## src/rtl/sterownik_wyjsc_pkg.sv

```systemverilog
// Shared types and widths for the output-refresh controller.
//   stan_t        : FSM state encoding
//   ADR_W, DANE_W : image index / byte widths
//   LICZ_W        : strobe-width counter width
//   N_BAJTOW      : number of bytes in the output image
package sterownik_wyjsc_pkg;

   localparam int unsigned ADR_W    = 3;
   localparam int unsigned DANE_W   = 8;
   localparam int unsigned LICZ_W   = 4;
   localparam int unsigned N_BAJTOW = 8;

   typedef enum logic [2:0] {
      IDLE   = 3'd0,
      SETUP  = 3'd1,
      STROBE = 3'd2,
      HOLD   = 3'd3,
      KONIEC = 3'd4
   } stan_t;

endpackage

```

## src/rtl/sterownik_wyjsc_if.sv

```systemverilog
// CPU write path, refresh request, read-back and output-demux lines of the
// output-refresh controller.
//   slave  : the controller side (sterownik_wyjsc)
//   master : the CPU / scan-engine side
interface sterownik_wyjsc_if;
   import sterownik_wyjsc_pkg::*;

   logic                wr_en;
   logic [ADR_W-1:0]    wr_adr;
   logic [DANE_W-1:0]   wr_dane;
   logic                odswiez;
   logic                pelne;
   logic [ADR_W-1:0]    rd_adr;
   logic [DANE_W-1:0]   rd_dane;
   logic [ADR_W-1:0]    dmx_sel;
   logic [DANE_W-1:0]   dmx_dane;
   logic                dmx_zapis;
   logic                zajety;
   logic                gotowe;
   logic [N_BAJTOW-1:0] brudne;

   modport slave (
      input  wr_en, wr_adr, wr_dane, odswiez, pelne, rd_adr,
      output rd_dane, dmx_sel, dmx_dane, dmx_zapis, zajety, gotowe, brudne
   );

   modport master (
      output wr_en, wr_adr, wr_dane, odswiez, pelne, rd_adr,
      input  rd_dane, dmx_sel, dmx_dane, dmx_zapis, zajety, gotowe, brudne
   );

endinterface

```

## src/rtl/sterownik_wyjsc_koder_priorytetowy.sv

```systemverilog
// Lowest-set-bit finder over the dirty mask, searching upward from a start
// index (inclusive or exclusive of the start itself).
//   maska       : candidate bits
//   start       : first index to consider
//   wlacznie    : 1 = start itself is eligible, 0 = only indices above start
//   znaleziony_c: a candidate exists
//   indeks_c    : lowest eligible set index (0 when none)
module koder_priorytetowy
   import sterownik_wyjsc_pkg::*;
(
   input  logic [N_BAJTOW-1:0] maska,
   input  logic [ADR_W-1:0]    start,
   input  logic                wlacznie,
   output logic                znaleziony_c,
   output logic [ADR_W-1:0]    indeks_c
);

   // Scan downward so the last hit written is the lowest eligible index.
   always_comb begin
      znaleziony_c = 1'b0;
      indeks_c     = '0;
      for (int i = N_BAJTOW - 1; i >= 0; i--) begin
         if (maska[i] && ((i > int'(start)) || (wlacznie && (i == int'(start))))) begin
            znaleziony_c = 1'b1;
            indeks_c     = ADR_W'(i);
         end
      end
   end

endmodule

```

## src/rtl/sterownik_wyjsc.sv

```systemverilog
// Output-refresh controller: holds the 8-byte output image, tracks dirty
// bytes and, on each refresh request, walks the dirty bytes in ascending
// order driving the output demux with a setup / strobe / hold sequence.
//   clk, rst : system clock, synchronous active-high reset
//   bus      : CPU write port, refresh request, read-back, demux outputs
//   ZAPIS_SZER : dmx_zapis strobe width in cycles (1..15)
module sterownik_wyjsc
   import sterownik_wyjsc_pkg::*;
#(
   parameter int unsigned ZAPIS_SZER = 1
)
(
   input  logic           clk,
   input  logic           rst,
   sterownik_wyjsc_if.slave bus
);

   localparam logic [LICZ_W-1:0] SZER_M1 = LICZ_W'(ZAPIS_SZER - 1);

   stan_t               stan;
   logic [DANE_W-1:0]   obraz [N_BAJTOW];
   logic [N_BAJTOW-1:0] brudne_q;
   logic [N_BAJTOW-1:0] brudne_d;
   logic [ADR_W-1:0]    sel_q;
   logic [DANE_W-1:0]   dane_q;
   logic                zapis_q;
   logic                gotowe_q;
   logic                oczek_q;
   logic                oczek_pelne_q;
   logic [LICZ_W-1:0]   licz_q;

   logic                akcept_c;
   logic                pelne_c;
   logic                laduj_c;
   logic [N_BAJTOW-1:0] enc_maska;
   logic [ADR_W-1:0]    enc_start;
   logic                enc_wl;
   logic                znal_c;
   logic [ADR_W-1:0]    idx_c;

   koder_priorytetowy u_koder (
      .maska        (enc_maska),
      .start        (enc_start),
      .wlacznie     (enc_wl),
      .znaleziony_c (znal_c),
      .indeks_c     (idx_c)
   );

   // Pass start/restart decision, encoder inputs and next dirty vector.
   // A request arriving during KONIEC merges with the pending one.
   always_comb begin
      akcept_c  = 1'b0;
      pelne_c   = 1'b0;
      enc_start = '0;
      enc_wl    = 1'b1;
      enc_maska = '0;
      laduj_c   = 1'b0;
      brudne_d  = brudne_q;

      case (stan)
         IDLE: begin
            akcept_c = bus.odswiez;
            pelne_c  = bus.odswiez & bus.pelne;
         end
         KONIEC: begin
            akcept_c = oczek_q | bus.odswiez;
            pelne_c  = oczek_pelne_q | (bus.odswiez & bus.pelne);
         end
         HOLD: begin
            enc_start = sel_q;
            enc_wl    = 1'b0;
         end
         default: ;
      endcase

      enc_maska = brudne_q | {N_BAJTOW{pelne_c}};
      laduj_c   = ((stan == HOLD) || akcept_c) && znal_c;

      // Full-refresh OR, then clear of the byte being loaded; a CPU write
      // to the same byte wins so the new value goes out next pass.
      brudne_d = enc_maska;
      if (laduj_c)
         brudne_d[idx_c] = 1'b0;
      if (bus.wr_en)
         brudne_d[bus.wr_adr] = 1'b1;
   end

   // Image, dirty bits, pending request and the refresh FSM.
   always_ff @(posedge clk) begin
      if (rst) begin
         stan          <= IDLE;
         brudne_q      <= '1;
         sel_q         <= '0;
         dane_q        <= '0;
         zapis_q       <= 1'b0;
         gotowe_q      <= 1'b0;
         oczek_q       <= 1'b0;
         oczek_pelne_q <= 1'b0;
         licz_q        <= '0;
         for (int i = 0; i < int'(N_BAJTOW); i++)
            obraz[i] <= '0;
      end else begin
         brudne_q <= brudne_d;
         gotowe_q <= 1'b0;

         if (bus.wr_en)
            obraz[bus.wr_adr] <= bus.wr_dane;

         // Snapshot is taken from the image before any same-cycle write.
         if (laduj_c) begin
            sel_q  <= idx_c;
            dane_q <= obraz[idx_c];
         end

         if (bus.odswiez && ((stan == SETUP) || (stan == STROBE) || (stan == HOLD))) begin
            oczek_q       <= 1'b1;
            oczek_pelne_q <= oczek_pelne_q | bus.pelne;
         end

         case (stan)
            IDLE, KONIEC: begin
               if (akcept_c) begin
                  oczek_q       <= 1'b0;
                  oczek_pelne_q <= 1'b0;
                  if (znal_c) begin
                     stan <= SETUP;
                  end else begin
                     stan     <= KONIEC;
                     gotowe_q <= 1'b1;
                  end
               end else begin
                  stan <= IDLE;
               end
            end
            SETUP: begin
               stan    <= STROBE;
               zapis_q <= 1'b1;
               licz_q  <= SZER_M1;
            end
            STROBE: begin
               if (licz_q == '0) begin
                  stan    <= HOLD;
                  zapis_q <= 1'b0;
               end else begin
                  licz_q <= licz_q - LICZ_W'(1);
               end
            end
            HOLD: begin
               if (znal_c) begin
                  stan <= SETUP;
               end else begin
                  stan     <= KONIEC;
                  gotowe_q <= 1'b1;
               end
            end
            default: stan <= IDLE;
         endcase
      end
   end

   assign bus.rd_dane   = obraz[bus.rd_adr];
   assign bus.dmx_sel   = sel_q;
   assign bus.dmx_dane  = dane_q;
   assign bus.dmx_zapis = zapis_q;
   assign bus.gotowe    = gotowe_q;
   assign bus.brudne    = brudne_q;
   assign bus.zajety    = (stan != IDLE);

endmodule

```

## src/flat_wrapper.sv

```systemverilog
// flat-port wrapper written by rule: the top's interface ports become plain ports
module sterownik_wyjsc_flat import sterownik_wyjsc_pkg::*;
#(
   parameter int unsigned ZAPIS_SZER = 1
)
  (clk, rst, bus_wr_en, bus_wr_adr, bus_wr_dane, bus_odswiez, bus_pelne, bus_rd_adr, bus_rd_dane, bus_dmx_sel, bus_dmx_dane, bus_dmx_zapis, bus_zajety, bus_gotowe, bus_brudne);
  sterownik_wyjsc_if bus_i ();
  input  logic clk;
  input  logic rst;
  input wire logic [$bits(bus_i.wr_en)-1:0] bus_wr_en;
  input wire logic [$bits(bus_i.wr_adr)-1:0] bus_wr_adr;
  input wire logic [$bits(bus_i.wr_dane)-1:0] bus_wr_dane;
  input wire logic [$bits(bus_i.odswiez)-1:0] bus_odswiez;
  input wire logic [$bits(bus_i.pelne)-1:0] bus_pelne;
  input wire logic [$bits(bus_i.rd_adr)-1:0] bus_rd_adr;
  output wire logic [$bits(bus_i.rd_dane)-1:0] bus_rd_dane;
  output wire logic [$bits(bus_i.dmx_sel)-1:0] bus_dmx_sel;
  output wire logic [$bits(bus_i.dmx_dane)-1:0] bus_dmx_dane;
  output wire logic [$bits(bus_i.dmx_zapis)-1:0] bus_dmx_zapis;
  output wire logic [$bits(bus_i.zajety)-1:0] bus_zajety;
  output wire logic [$bits(bus_i.gotowe)-1:0] bus_gotowe;
  output wire logic [$bits(bus_i.brudne)-1:0] bus_brudne;
  assign bus_i.wr_en = bus_wr_en;
  assign bus_i.wr_adr = bus_wr_adr;
  assign bus_i.wr_dane = bus_wr_dane;
  assign bus_i.odswiez = bus_odswiez;
  assign bus_i.pelne = bus_pelne;
  assign bus_i.rd_adr = bus_rd_adr;
  assign bus_rd_dane = bus_i.rd_dane;
  assign bus_dmx_sel = bus_i.dmx_sel;
  assign bus_dmx_dane = bus_i.dmx_dane;
  assign bus_dmx_zapis = bus_i.dmx_zapis;
  assign bus_zajety = bus_i.zajety;
  assign bus_gotowe = bus_i.gotowe;
  assign bus_brudne = bus_i.brudne;
  sterownik_wyjsc #(.ZAPIS_SZER(ZAPIS_SZER)) u_core (.clk(clk), .rst(rst), .bus(bus_i));
endmodule
```

## config.mk

```make
export PLATFORM = ihp-sg13g2
export DESIGN_NAME = sterownik_wyjsc_flat
export DESIGN_NICKNAME = d
export VERILOG_FILES = /design/src/rtl/sterownik_wyjsc_pkg.sv /design/src/rtl/sterownik_wyjsc_if.sv /design/src/rtl/sterownik_wyjsc_koder_priorytetowy.sv /design/src/rtl/sterownik_wyjsc.sv /design/src/flat_wrapper.sv
export SDC_FILE = /design/constraint.sdc
export NUM_CORES = 1
export LEC_CHECK = 0
export ABC_AREA = 0
export BUFFER_PORTS_ARGS = -buffer_cell sg13g2_buf_2
export CAP_MARGIN = 20
export CORE_UTILIZATION = 50
export CTS_BUF_LIST = sg13g2_buf_2
export CTS_CLUSTER_SIZE = 7
export DETAILED_ROUTE_END_ITERATION = 6
export HOLD_SLACK_MARGIN = 0.1
export PLACE_DENSITY = 0.77
export SLEW_MARGIN = 20
export SYNTH_ARGS = -nofsm -noshare
export SYNTH_HDL_FRONTEND = slang
export SYNTH_HIERARCHICAL = 1
export SYNTH_SLANG_ARGS = --single-unit
export TNS_END_PERCENT = 100
```

## constraint.sdc

```tcl
create_clock -name clk -period 4 [get_ports clk]
set_clock_uncertainty 0.15 [all_clocks]
set_input_delay 0.2 -clock clk [delete_from_list [all_inputs] [get_ports clk]]
set_output_delay 0.2 -clock clk [all_outputs]
set_load 0.05 [all_outputs]
```

==> results of run 1 <==
[worst paths after layout]
check | startpoint | to
max | u_core/stan[2] | u_core/bus.dmx_dane[2]
min | bus_wr_adr[2] | u_core/obraz[2][7]
max reg2reg | u_core/stan[2] | u_core/bus.dmx_dane[2]
min reg2reg | u_core/licz_q[3] | u_core/licz_q[3]
[power breakdown]
part	internal [uW]	total [uW]	switching, uW
Clock	84.8	286	201
Sequential	1300	1320	20.8
Combinational	112	295	183
Total	1500	1900	405
[per-stage QoR]
step	util, %	std cells	area [um2]
5_1_grt	58.4	724	11100
6_report	58.4	724	11100
4_1_cts	58.4	724	11100
2_1_floorplan	-	647	10400
3_5_place_dp	56.4	691	10700
3_3_place_gp	56.4	691	10700
[final cells by class]
cell class              instances  share of cell area (%)
flip-flops and latches         94                    41.6
clock inverters                 2                  0.0983
repair buffers                100                    8.49
inverters                      89                    4.44
tie cells                      94                    6.16
multi-input cells             328                    37.8
clock buffers                  17                    1.39
[critical path, cell delays in order, from the launching register on]
cell and delay [ns]:
dfrbpq_1 0.26, buf_1 0.16, a22oi_1 0.10, nor2_2 0.16, nor2_1 0.09, inv_1 0.10, o21ai_1 0.09, o21ai_1 0.16
a21oi_2 0.10, nor2_1 0.21, buf_1 0.39, mux4_1 0.33, mux2_1 0.12, nor3_1 0.10, nor3_1 0.06
[placed cells by master, fill, tap and decap left out, types with 14 or more instances in the layout]
cell | netlist | routed
dlygate4sd3_1 | 0 | 14
inv_1 | 87 | 89
mux4_1 | 25 | 25
mux2_1 | 23 | 23
o21ai_1 | 25 | 25
nor2_1 | 24 | 24
nand2_1 | 16 | 16
buf_1 | 19 | 38
a22oi_1 | 76 | 76
nor3_1 | 17 | 17
buf_2 | 11 | 65
nor2b_1 | 15 | 15
a21oi_1 | 31 | 31
tiehi | 1 | 94
dfrbpq_1 | 94 | 94
[cell usage after synthesis, drive strengths merged]
master / count / area share, %
nor2b: 17 / 1.7
nand2b: 7 / 0.71
and3: 1 / 0.13
nor2: 25 / 1.9
and2: 11 / 1.0
o21ai: 25 / 2.3
nor3: 23 / 2.6
buf: 42 / 4.9
nor4: 6 / 0.89
dfrbpq: 94 / 47
a221oi: 11 / 1.6
mux4: 25 / 9.8
tiehi: 1 / 0.074
nand3b: 1 / 0.13
a21oi: 32 / 3.0
a21o: 7 / 0.91
xnor2: 1 / 0.15
a22oi: 76 / 8.4
inv: 89 / 5.0
and4: 2 / 0.30
or2: 5 / 0.50
nand3: 13 / 1.2
nand2: 17 / 1.3
mux2: 23 / 4.3
[flip-flops by register name (all words and copies together), names as in the netlist]
| signal | cells |
|---|---|
| u_core/obraz | 64 |
| u_core/oczek_q | 1 |
| u_core/licz_q | 4 |
| u_core/bus.dmx_dane | 8 |
| u_core/bus.brudne | 8 |
| u_core/bus.gotowe | 1 |
| u_core/bus.dmx_zapis | 1 |
| u_core/oczek_pelne_q | 1 |
| u_core/bus.dmx_sel | 3 |
| u_core/stan | 3 |
[metal layers]
metal	up-vias	global-route usage (%)
Metal3	161	15.0
Metal4	2	0.0148
Metal1	2308	-
Metal2	2094	22.2
Metal5	-	0
[logic make-up (layout without fill, tap and decap cells)]
kind of cell,after synthesis,in the layout,synth area share (%)
muxes,48,48,14.0
DFF,94,94,47.1
xor gates and xnor gates,1,1,0.149
and+or+nand+nor,128,128,12.3
other,1,94,0.0743
AOI/OAI and AO/OA,151,151,16.3
buffers and inverters,131,208,9.94
==> impl_results.md, run 1 <==
* Seq/Total Area, Yosys at 47.1%
* Post-CTS Hold Fix Bufs at 14
* Dpl ws at 1.37 ns
* Remaining Overflow, GRT at 0
* Share of cells above drive strength 1 at 11.6%
* Reg area at 4600 um2
* Routed Antenna Nets at 0
* Initial antenna violation count at 0
* Total area of multi-input combinational cells at 4190 um2
* H-tree depth at 4
* Top sig layer: Metal5
* Cell count after synthesis at 554
* Clk sink count at 94
* Run status: finished, violations left
* Setup TNS at 0 ns
* Crit share post-route at 67.1%
* CTS tree: done
* Nets@finish at 743
* Post-Route WL at 20.4 mm
* Kind of critical path: reg2reg
* Total track usage at 9.10%
* RSZ-0062 raised after global routing: no
* Final GP Congestion at 0.507
* Number of synthesized register bits at 94
* Total power draw at 1900 uW
* DR vias at 4565
* Worst-path clk slew at 0.09 ns
* Relative slew slack at 78.1%
* # Post-CTS Setup Buffers at 0
* R2r worst-path depth at 14
* CTS root buf: buf_2
* CP required at 4.08 ns
* Reg-to-reg setup timing slack at 1.32 ns
* Max Cap Viol at 0
* Max-slew violation count at 0
* Worst vdd ir at 2.63 mV
* Final Hold Fails at 0
* DR pass1 iterations at 4
* DR WL Metal4 at 938 um
* TAP cells at 0
* Metal3 routed wirelength at 9.42 mm
* Row count at 36
* Netlist cell types at 39
* CP Capture Type: register
* Failing checks: max-fanout violations
* CP startpoint kind: register
* Final WS setup at 1.32 ns
* Final setup vio count at 0
* Hold Worst Slack at 0.131 ns
* Leak at 0.539 uW
* Hold depth at 5
* Pin count of the biggest net entering global routing at 17
* Max Freq at 373 MHz
* Syn Area/Cell at 17.6 um2
* Post-route minimum period at 2.68 ns
* IO Count at 49
* Starting DRT DRC Count at 394
* Pwr/cell area at 172 nW/um2
* DP HPWL at 15.5 mm
* Core Region at 18900 um2
* CTS Buf Count at 17
* Die Ht at 175 um
* DRC errors left at 0
* Class of the worst hold path: in2reg
* Vias/cell at 6.31
* # diodes at 0
* Clock buffer depth at 2
* Post-DR wirelength/cell at 28.1 um
* Fillers at 1003
* Worst Tran Pin Value at 0.548 ns
* Mapped Area at 9770 um2
* Max FO, Critical Path at 8
* Die Span X at 175 um
* P&R area growth vs syn at 13.3%
* CP arrival at 2.77 ns
* First-pass GRT wire length at 31.7 mm
* Die area at 30600 um2
* Metal2 wire length at 9.99 mm
* Number of global-route vias before repair at 4612
* Max-fanout violation count at 1
* Clk Latency, worst-skew pair at 0.34 ns
* Initial core utilization at 51.6%
* IO Port Bufs at 48
* CTS resizes at 0
* Syn. warnings at 5
Note: power is estimated with default switching activity, not from simulation.
==> run 2: changes to the inputs <==
==> constraint.sdc (replaced) <==
create_clock -name clk -period 2.5 [get_ports clk]
set_clock_uncertainty 0.15 [all_clocks]
set_input_delay 0.125 -clock clk [delete_from_list [all_inputs] [get_ports clk]]
set_output_delay 0.125 -clock clk [all_outputs]
set_load 0.05 [all_outputs]
==> run 2 against run 1 <==
  * The flow still finishes with violations (max-fanout violations)
  * Critical path type unchanged
  * Via count is 5.2% higher
  * Non-clock buffer count increased by 14
  * Wire length grew 2.7%
==> impl_results.md, run 2 (synthesis results as in run 1) <==
* Run status: finished, violations left
* Failing checks: max-fanout violations
* Crit share post-route at 93.8% (+27 points)
* Crit path max-delay cell type: mux4_1
* Final setup vio count at 0 (unchanged)
* Max FFs per register at 64 (unchanged)
* Commonest cells after routing, fill and taps aside: dfrbpq_1 (94), tiehi (94), inv_1 (89)
* Core Region at 18900 um2 (unchanged)
* DP Area at 10700 um2 (+0.41%)
* P&R area growth vs syn at 15.2%
* Max FO, Critical Path at 8 (unchanged)
* CP required at 2.58 ns (-1.50 ns)
* Die area at 30600 um2 (unchanged)
* Worst Tran Pin Value at 0.573 ns (+0.0242 ns)
* Worst setup path startpoint: u_core/stan[1]
* Worst vdd ir at 3.37 mV (+28%)
* Setup TNS at 0 ns (unchanged)
* Metal3 routed wirelength at 9.51 mm (+0.88%)
* Final Hold Fails at 0 (unchanged)
* DR WL Metal4 at 1.26 mm (+35%)
* Routed Antenna Nets at 0 (unchanged)
* # diodes at 0 (unchanged)
* Relative slew slack at 77.2% (-0.96 points)
* Final instance area at 11300 um2 (+1.7%)
* Die Span X at 175 um (unchanged)
* Total track usage at 9.36% (+0.27 points)
* DP HPWL at 15.8 mm (+2.1%)
* Max Cap Viol at 0 (unchanged)
* RSZ-0062 raised after global routing: no
* Class of the worst hold path: in2reg
* CP Capture Type: register
* Final WS setup at 0.155 ns (-1.16 ns)
* Dpl ws at 0.172 ns (-1.20 ns)
* CTS root buf: buf_2
* Metal2 wire length at 10.1 mm (+0.63%)
* Share of cells above drive strength 1 at 12.3% (+0.73 points)
* Worst-path clk slew at 0.08 ns (about the same)
* DRC errors left at 0 (unchanged)
* CTS Buf Count at 17 (unchanged)
* Number of global-route vias before repair at 4721 (+2.4%)
* Max-slew violation count at 0 (unchanged)
* Row count at 36 (unchanged)
* Cells along the critical path: nor2b_2, and2_2, and2_1, inv_1, o21ai_1, nand2_1, nor2_1, buf_4, buf_1, mux4_1, mux2_1, nor3_1, nor3_1
* Post-Route WL at 20.9 mm (+2.7%)
* Clk Latency, worst-skew pair at 0.36 ns (+0.02 ns)
* CP peak stage delay at 0.25 ns (-0.14 ns)
* DR pass1 iterations at 5 (+1)
* Most flops, register: u_core/obraz
* Clock buffer depth at 2 (unchanged)
* TAP cells at 0 (unchanged)
* Worst path bufs/invs at 3 (unchanged)
* Remaining Overflow, GRT at 0 (unchanged)
* Family with the most delay on the worst path: simple AND/OR/NAND/NOR gates
* Hold path startpoint: bus_wr_adr[1]
* Pwr/cell area at 271 nW/um2 (+58%)
* IO Port Bufs at 48 (unchanged)
* Hold depth at 5 (unchanged)
* Max-fanout violation count at 1 (unchanged)
* Post-route minimum period at 2.35 ns (-0.338 ns)
* CP arrival at 2.42 ns (-0.35 ns)
* Initial antenna violation count at 0 (unchanged)
* Reg2Reg Launch Point: u_core/stan[1]
* Initial core utilization at 51.6% (unchanged)
* Clk sink count at 94 (unchanged)
* First-pass GRT wire length at 32.5 mm (+2.6%)
* Post-DR wirelength/cell at 28.4 um (+0.79%)
* Max Freq at 426 MHz (+14%)
* H-tree depth at 4 (unchanged)
* Die Ht at 175 um (unchanged)
* IO Count at 49 (unchanged)
* CP Depth at 13 (-1)
* R2r worst-path depth at 13 (-1)
* Kind of critical path: reg2reg
* Post-layout util at 59.4% (+1.0 points)
* Vias/cell at 6.51 (+3.2%)
* Final GP Congestion at 0.522 (+3.1%)
* Most numerous cell on the critical path: nor3_1
* Pin count of the biggest net entering global routing at 17 (unchanged)
* DR vias at 4801 (+5.2%)
* CP startpoint kind: register
* Starting DRT DRC Count at 357 (-9.4%)
* Leak at 0.533 uW (-1.2%)
* CTS tree: done
* Nets@finish at 757 (+1.9%)
## run 2: changes by cell type in the layout (fill, tap and decap cells not counted), sizes merged
cell	change
buf	+7
dlygate4sd3	+7
## run 2: layout make-up
type                    instances  area [um2]
clock buffers                  17         154
clock inverters                 2        10.9
fillers                       998        7680
inverters                      89         492
multi-input cells             328        4190
flip-flops and latches         94        4600
tie cells                      94         682
repair buffers                114        1130
## run 2: what timing repair did
item                                    CTS  global route
hold buffers                             21             0
gates resized for setup                   0             3
endpoints found under the hold margin    72             0
endpoints found under the setup margin    0             2
setup buffers                             0             3
## run 2: worst paths after layout
| path | to | slack (ns) |
|---|---|---|
| setup / recovery | u_core/bus.dmx_dane[5] | 0.15 |
| hold / removal | u_core/obraz[1][3] | 0.15 |
| setup reg to reg | u_core/bus.dmx_dane[5] | 0.15 |
| hold reg to reg | u_core/bus.dmx_zapis | 0.16 |
## run 2: per-layer routing
| layer | up-vias | global-route usage, % | part of all wire (%) |
|---|---|---|---|
| Metal5 | - | 0.115 | 0.51 |
| Metal4 | 10 | 0.297 | 6.0 |
| Metal3 | 236 | 15.1 | 45 |
| Metal2 | 2218 | 22.9 | 48 |
| Metal1 | 2337 | - | - |
## run 2: power by group
part	switching (uW)	internal, uW
logic	298	187
registers	33.3	2080
clock network	322	136
## run 2: stage by stage
| step | power, uW | instances | hold slack [ns] |
|---|---|---|---|
| after global placement | 2600 | 695 | 0.136 |
| final | 3050 | 738 | 0.145 |
| after global routing | 3160 | 738 | 0.121 |
| after detailed placement | 2610 | 695 | 0.146 |
| after floorplan | 2520 | 647 | 0.0882 |
| after CTS | 3060 | 735 | 0.109 |
## run 2: worst register-to-register path, stage by stage, from the launching register on
cell and delay (ns):
dfrbpq_1 0.21, nor2b_2 0.15, and2_2 0.16, and2_1 0.16, inv_1 0.12, o21ai_1 0.20
nand2_1 0.11, nor2_1 0.12, buf_4 0.19, buf_1 0.15, mux4_1 0.25, mux2_1 0.12
nor3_1 0.09, nor3_1 0.06
==> run 3: changes to the inputs <==
--- a/config.mk
+++ b/config.mk
@@ -17,6 +17,5 @@
 export SLEW_MARGIN = 20
 export SYNTH_ARGS = -nofsm -noshare
 export SYNTH_HDL_FRONTEND = slang
-export SYNTH_HIERARCHICAL = 1
 export SYNTH_SLANG_ARGS = --single-unit
 export TNS_END_PERCENT = 100
==> run 3 against run 2 <==
  * Sequential share of layout area increased by 2.0 points
  * Largest cell class unchanged
  * Sequential power about the same
  * Combinational power decreased by 22%
  * Critical path type unchanged
  * The flow still finishes with violations (max-fanout violations)
==> impl_results.md, run 3 <==
* Run status: finished, violations left
* Failing checks: max-fanout violations
* Leak at 0.503 uW (-5.6%)
* Most common cell in the netlist: dfrbpq_1
* Die area at 29700 um2 (-2.6%)
* Max Cap Viol at 0 (unchanged)
* Reg area at 4600 um2 (unchanged)
* Relative slew slack at 82.8% (+5.6 points)
* Syn. warnings at 1 (-4)
* Share of cells above drive strength 1 at 9.32% (-3.0 points)
* Family with the most delay on the worst path: compound AO/OA/AOI/OAI gates
* # diodes at 0 (unchanged)
* Metal2 wire length at 10.1 mm (+0.75%)
* Main area contributors after synthesis: dfrbpq_1 (49%), a22oi_1 (8.7%), mux4_1 (6.5%)
* Final GP Congestion at 0.505 (-3.2%)
* Class of the worst hold path: in2reg
* Starting DRT DRC Count at 358 (+0.28%)
* Post-Route WL at 21.5 mm (+2.6%)
* Worst Tran Pin Value at 0.433 ns (-0.140 ns)
* Number of global-route vias before repair at 4566 (-3.3%)
* Hold depth at 5 (unchanged)
* CP required at 2.58 ns (about the same)
* Core Region at 18100 um2 (-4.5%)
* DRC errors left at 0 (unchanged)
* CTS resizes at 0 (unchanged)
* TAP cells at 0 (unchanged)
* DR WL Metal4 at 1.84 mm (+46%)
* Clock buffer depth at 2 (unchanged)
* Final instance area at 10700 um2 (-4.8%)
* Crit path max-delay cell type: a22oi_1
* Max Freq at 431 MHz (+1.1%)
* CTS root buf: buf_2
* CTS Buf Count at 17 (unchanged)
* Vias/cell at 6.57 (+1.0%)
* Netlist cell types at 29 (-26%)
* Pin count of the biggest net entering global routing at 17 (unchanged)
* Worst-path clk slew at 0.09 ns (about the same)
* Most flops, register: u_core.obraz
* Reg2Reg Launch Point: u_core.stan[2]
* CP peak stage delay at 0.24 ns (about the same)
* RSZ-0062 raised after global routing: no
* First-pass GRT wire length at 32.3 mm (-0.55%)
* Clk sink count at 94 (unchanged)
* DP HPWL at 16.0 mm (+1.2%)
* Max-slew violation count at 0 (unchanged)
* Max-fanout violation count at 1 (unchanged)
* CP Capture Type: register
* Final setup vio count at 0 (unchanged)
* Top cell type's share of synthesized area at 48.7% (+1.6 points)
* Crit share post-route at 92.7% (-1.1 points)
* Clk Latency, worst-skew pair at 0.35 ns (about the same)
* Top sig layer: Metal5
* Seq/Total Area, Yosys at 48.7% (+1.6 points)
* Post-DR wirelength/cell at 29.4 um (+3.7%)
* Initial core utilization at 52.2% (+0.63 points)
* Pwr/cell area at 274 nW/um2 (+0.83%)
* DR vias at 4797 (-0.083%)
* Final WS setup at 0.181 ns (+0.0266 ns)
* IO Port Bufs at 48 (unchanged)
* Mapped Area at 9450 um2 (-3.3%)
* # Post-CTS Setup Buffers at 0 (unchanged)
* Max FO, Critical Path at 8 (unchanged)
* Hold Worst Slack at 0.132 ns (-0.0128 ns)
* Dominant synthesized flop cell: dfrbpq_1
* Commonest cells post-synth: dfrbpq_1 (94), inv_1 (77), a22oi_1 (76)
* R2r worst-path depth at 12 (-1)
* Remaining Overflow, GRT at 0 (unchanged)
* Dpl ws at 0.267 ns (+0.0948 ns)
* IO Count at 49 (unchanged)
* Final Hold Fails at 0 (unchanged)
* Hold Path End: u_core.obraz[0][1]
* Metal3 routed wirelength at 9.41 mm (-0.96%)
* Initial antenna violation count at 0 (unchanged)
* Row count at 35 (-2.8%)
* Post-route minimum period at 2.32 ns (-0.0266 ns)
* Syn Area/Cell at 16.6 um2 (-5.8%)
* CP startpoint kind: register
* Cell count after synthesis at 569 (+2.7%)
* Max FFs per register at 64 (unchanged)
* CTS tree: done
* Routed Antenna Nets at 0 (unchanged)
* Fillers at 981 (-1.7%)
* Cells along the critical path: buf_1, a22oi_1, o21ai_1, a22oi_1, buf_1, buf_1, buf_1, nand2b_1, a21oi_1, a221oi_1, nand2b_1, nand3_1
* R2R Path End: u_core.bus.dmx_dane[3]
* Hold path startpoint: bus_wr_adr[2]
* DP Area at 10300 um2 (-4.0%)
* P&R area growth vs syn at 13.5%
* H-tree depth at 4 (unchanged)
* Worst vdd ir at 4.57 mV (+36%)
* Number of synthesized register bits at 94 (unchanged)
* Setup TNS at 0 ns (unchanged)
* Total track usage at 9.83% (+0.47 points)
* Reg-to-reg setup timing slack at 0.18 ns (+0.03 ns)
* Kind of critical path: reg2reg
* Total area of multi-input combinational cells at 3890 um2 (-7.0%)
* Die Span X at 172 um (-1.3%)
* Most numerous cell on the critical path: buf_1
* Commonest cells after routing, fill and taps aside: dfrbpq_1 (94), tiehi (94), inv_1 (79)
* Nets@finish at 749 (-1.1%)
* Worst path bufs/invs at 4 (+1)
* Yosys top cell by area: dfrbpq_1
* DR pass1 iterations at 5 (unchanged)
* Die Ht at 172 um (-1.3%)
* CP arrival at 2.40 ns (-0.02 ns)
==> run 3: cell types whose count changed in the layout (fill, tap and decap cells not counted), sizes merged, moves of 11 or more <==
| cell | delta |
|---|---|
| nor3 | -11 |
| nand3 | +16 |
| inv | -12 |
| mux2 | -15 |
| nand2b | +32 |
==> run 3: through the flow <==
stage          power, uW  std cells  utilization [%]
6_report            2930        730             59.2
5_1_grt             3020        730             59.2
4_1_cts             2930        730             59.2
3_5_place_dp        2490        695             56.9
3_3_place_gp        2480        695             56.9
2_1_floorplan       2410        662                -
==> run 3: what timing repair did <==
item / 4_1_cts / 5_1_grt
hold endpoints to repair: 77 / 0
endpoints found under the setup margin: 0 / 0
hold buffers: 16 / 0
==> run 3: tightest hold or removal path, cell delays in order <==
cell     delay, ns
buf_2         0.08
nor2_1        0.07
a21oi_1       0.16
a22oi_1       0.10
inv_1         0.03
==> run 3: worst max-delay path by stage <==
stage	cells after the start	slack [ns]	startpoint	to
floorplan	11	0.81	u_core.bus.dmx_sel[1]	u_core.bus.dmx_dane[2]
global placement	10	0.39	u_core.stan[2]	u_core.bus.dmx_dane[5]
detailed placement	11	0.27	u_core.stan[0]	u_core.bus.dmx_dane[3]
CTS	11	0.25	u_core.stan[0]	u_core.bus.dmx_dane[3]
global route	10	0.03	u_core.stan[0]	u_core.bus.dmx_dane[7]
finish	12	0.18	u_core.stan[2]	u_core.bus.dmx_dane[3]
==> run 3: cells by family (layout without fill, tap and decap cells) <==
family | after synthesis | after routing | share of synthesized area (%)
AO/OA/AOI/OAI | 155 | 155 | 17.5
flip-flops | 94 | 94 | 48.7
other | 1 | 94 | 0.0768
multiplexers | 24 | 24 | 7.99
buffers and inverters | 128 | 196 | 9.99
XOR/XNOR | 1 | 1 | 0.154
AND/OR/NAND/NOR | 166 | 166 | 15.5
==> run 3: report_power, final <==
part / total (uW) / internal, uW / switching [uW]
registers: 2090 / 2060 / 35.1
clock network: 458 / 136 / 322
logic: 380 / 139 / 241
==> run 3: layout make-up <==
cell class,count,area share [%]
clock buffer,17,1.44
clock inverter,2,0.102
inverter,77,3.91
multi-input combinational,346,36.3
sequential,94,42.9
tie,94,6.36
timing repair buffer,100,8.93
==> run 3: metal layers <==
layer   up-vias  track usage [%]
Metal1     2302                -
Metal2     2174             24.3
Metal3      311             15.4
Metal4       10            0.657
Metal5        -                0
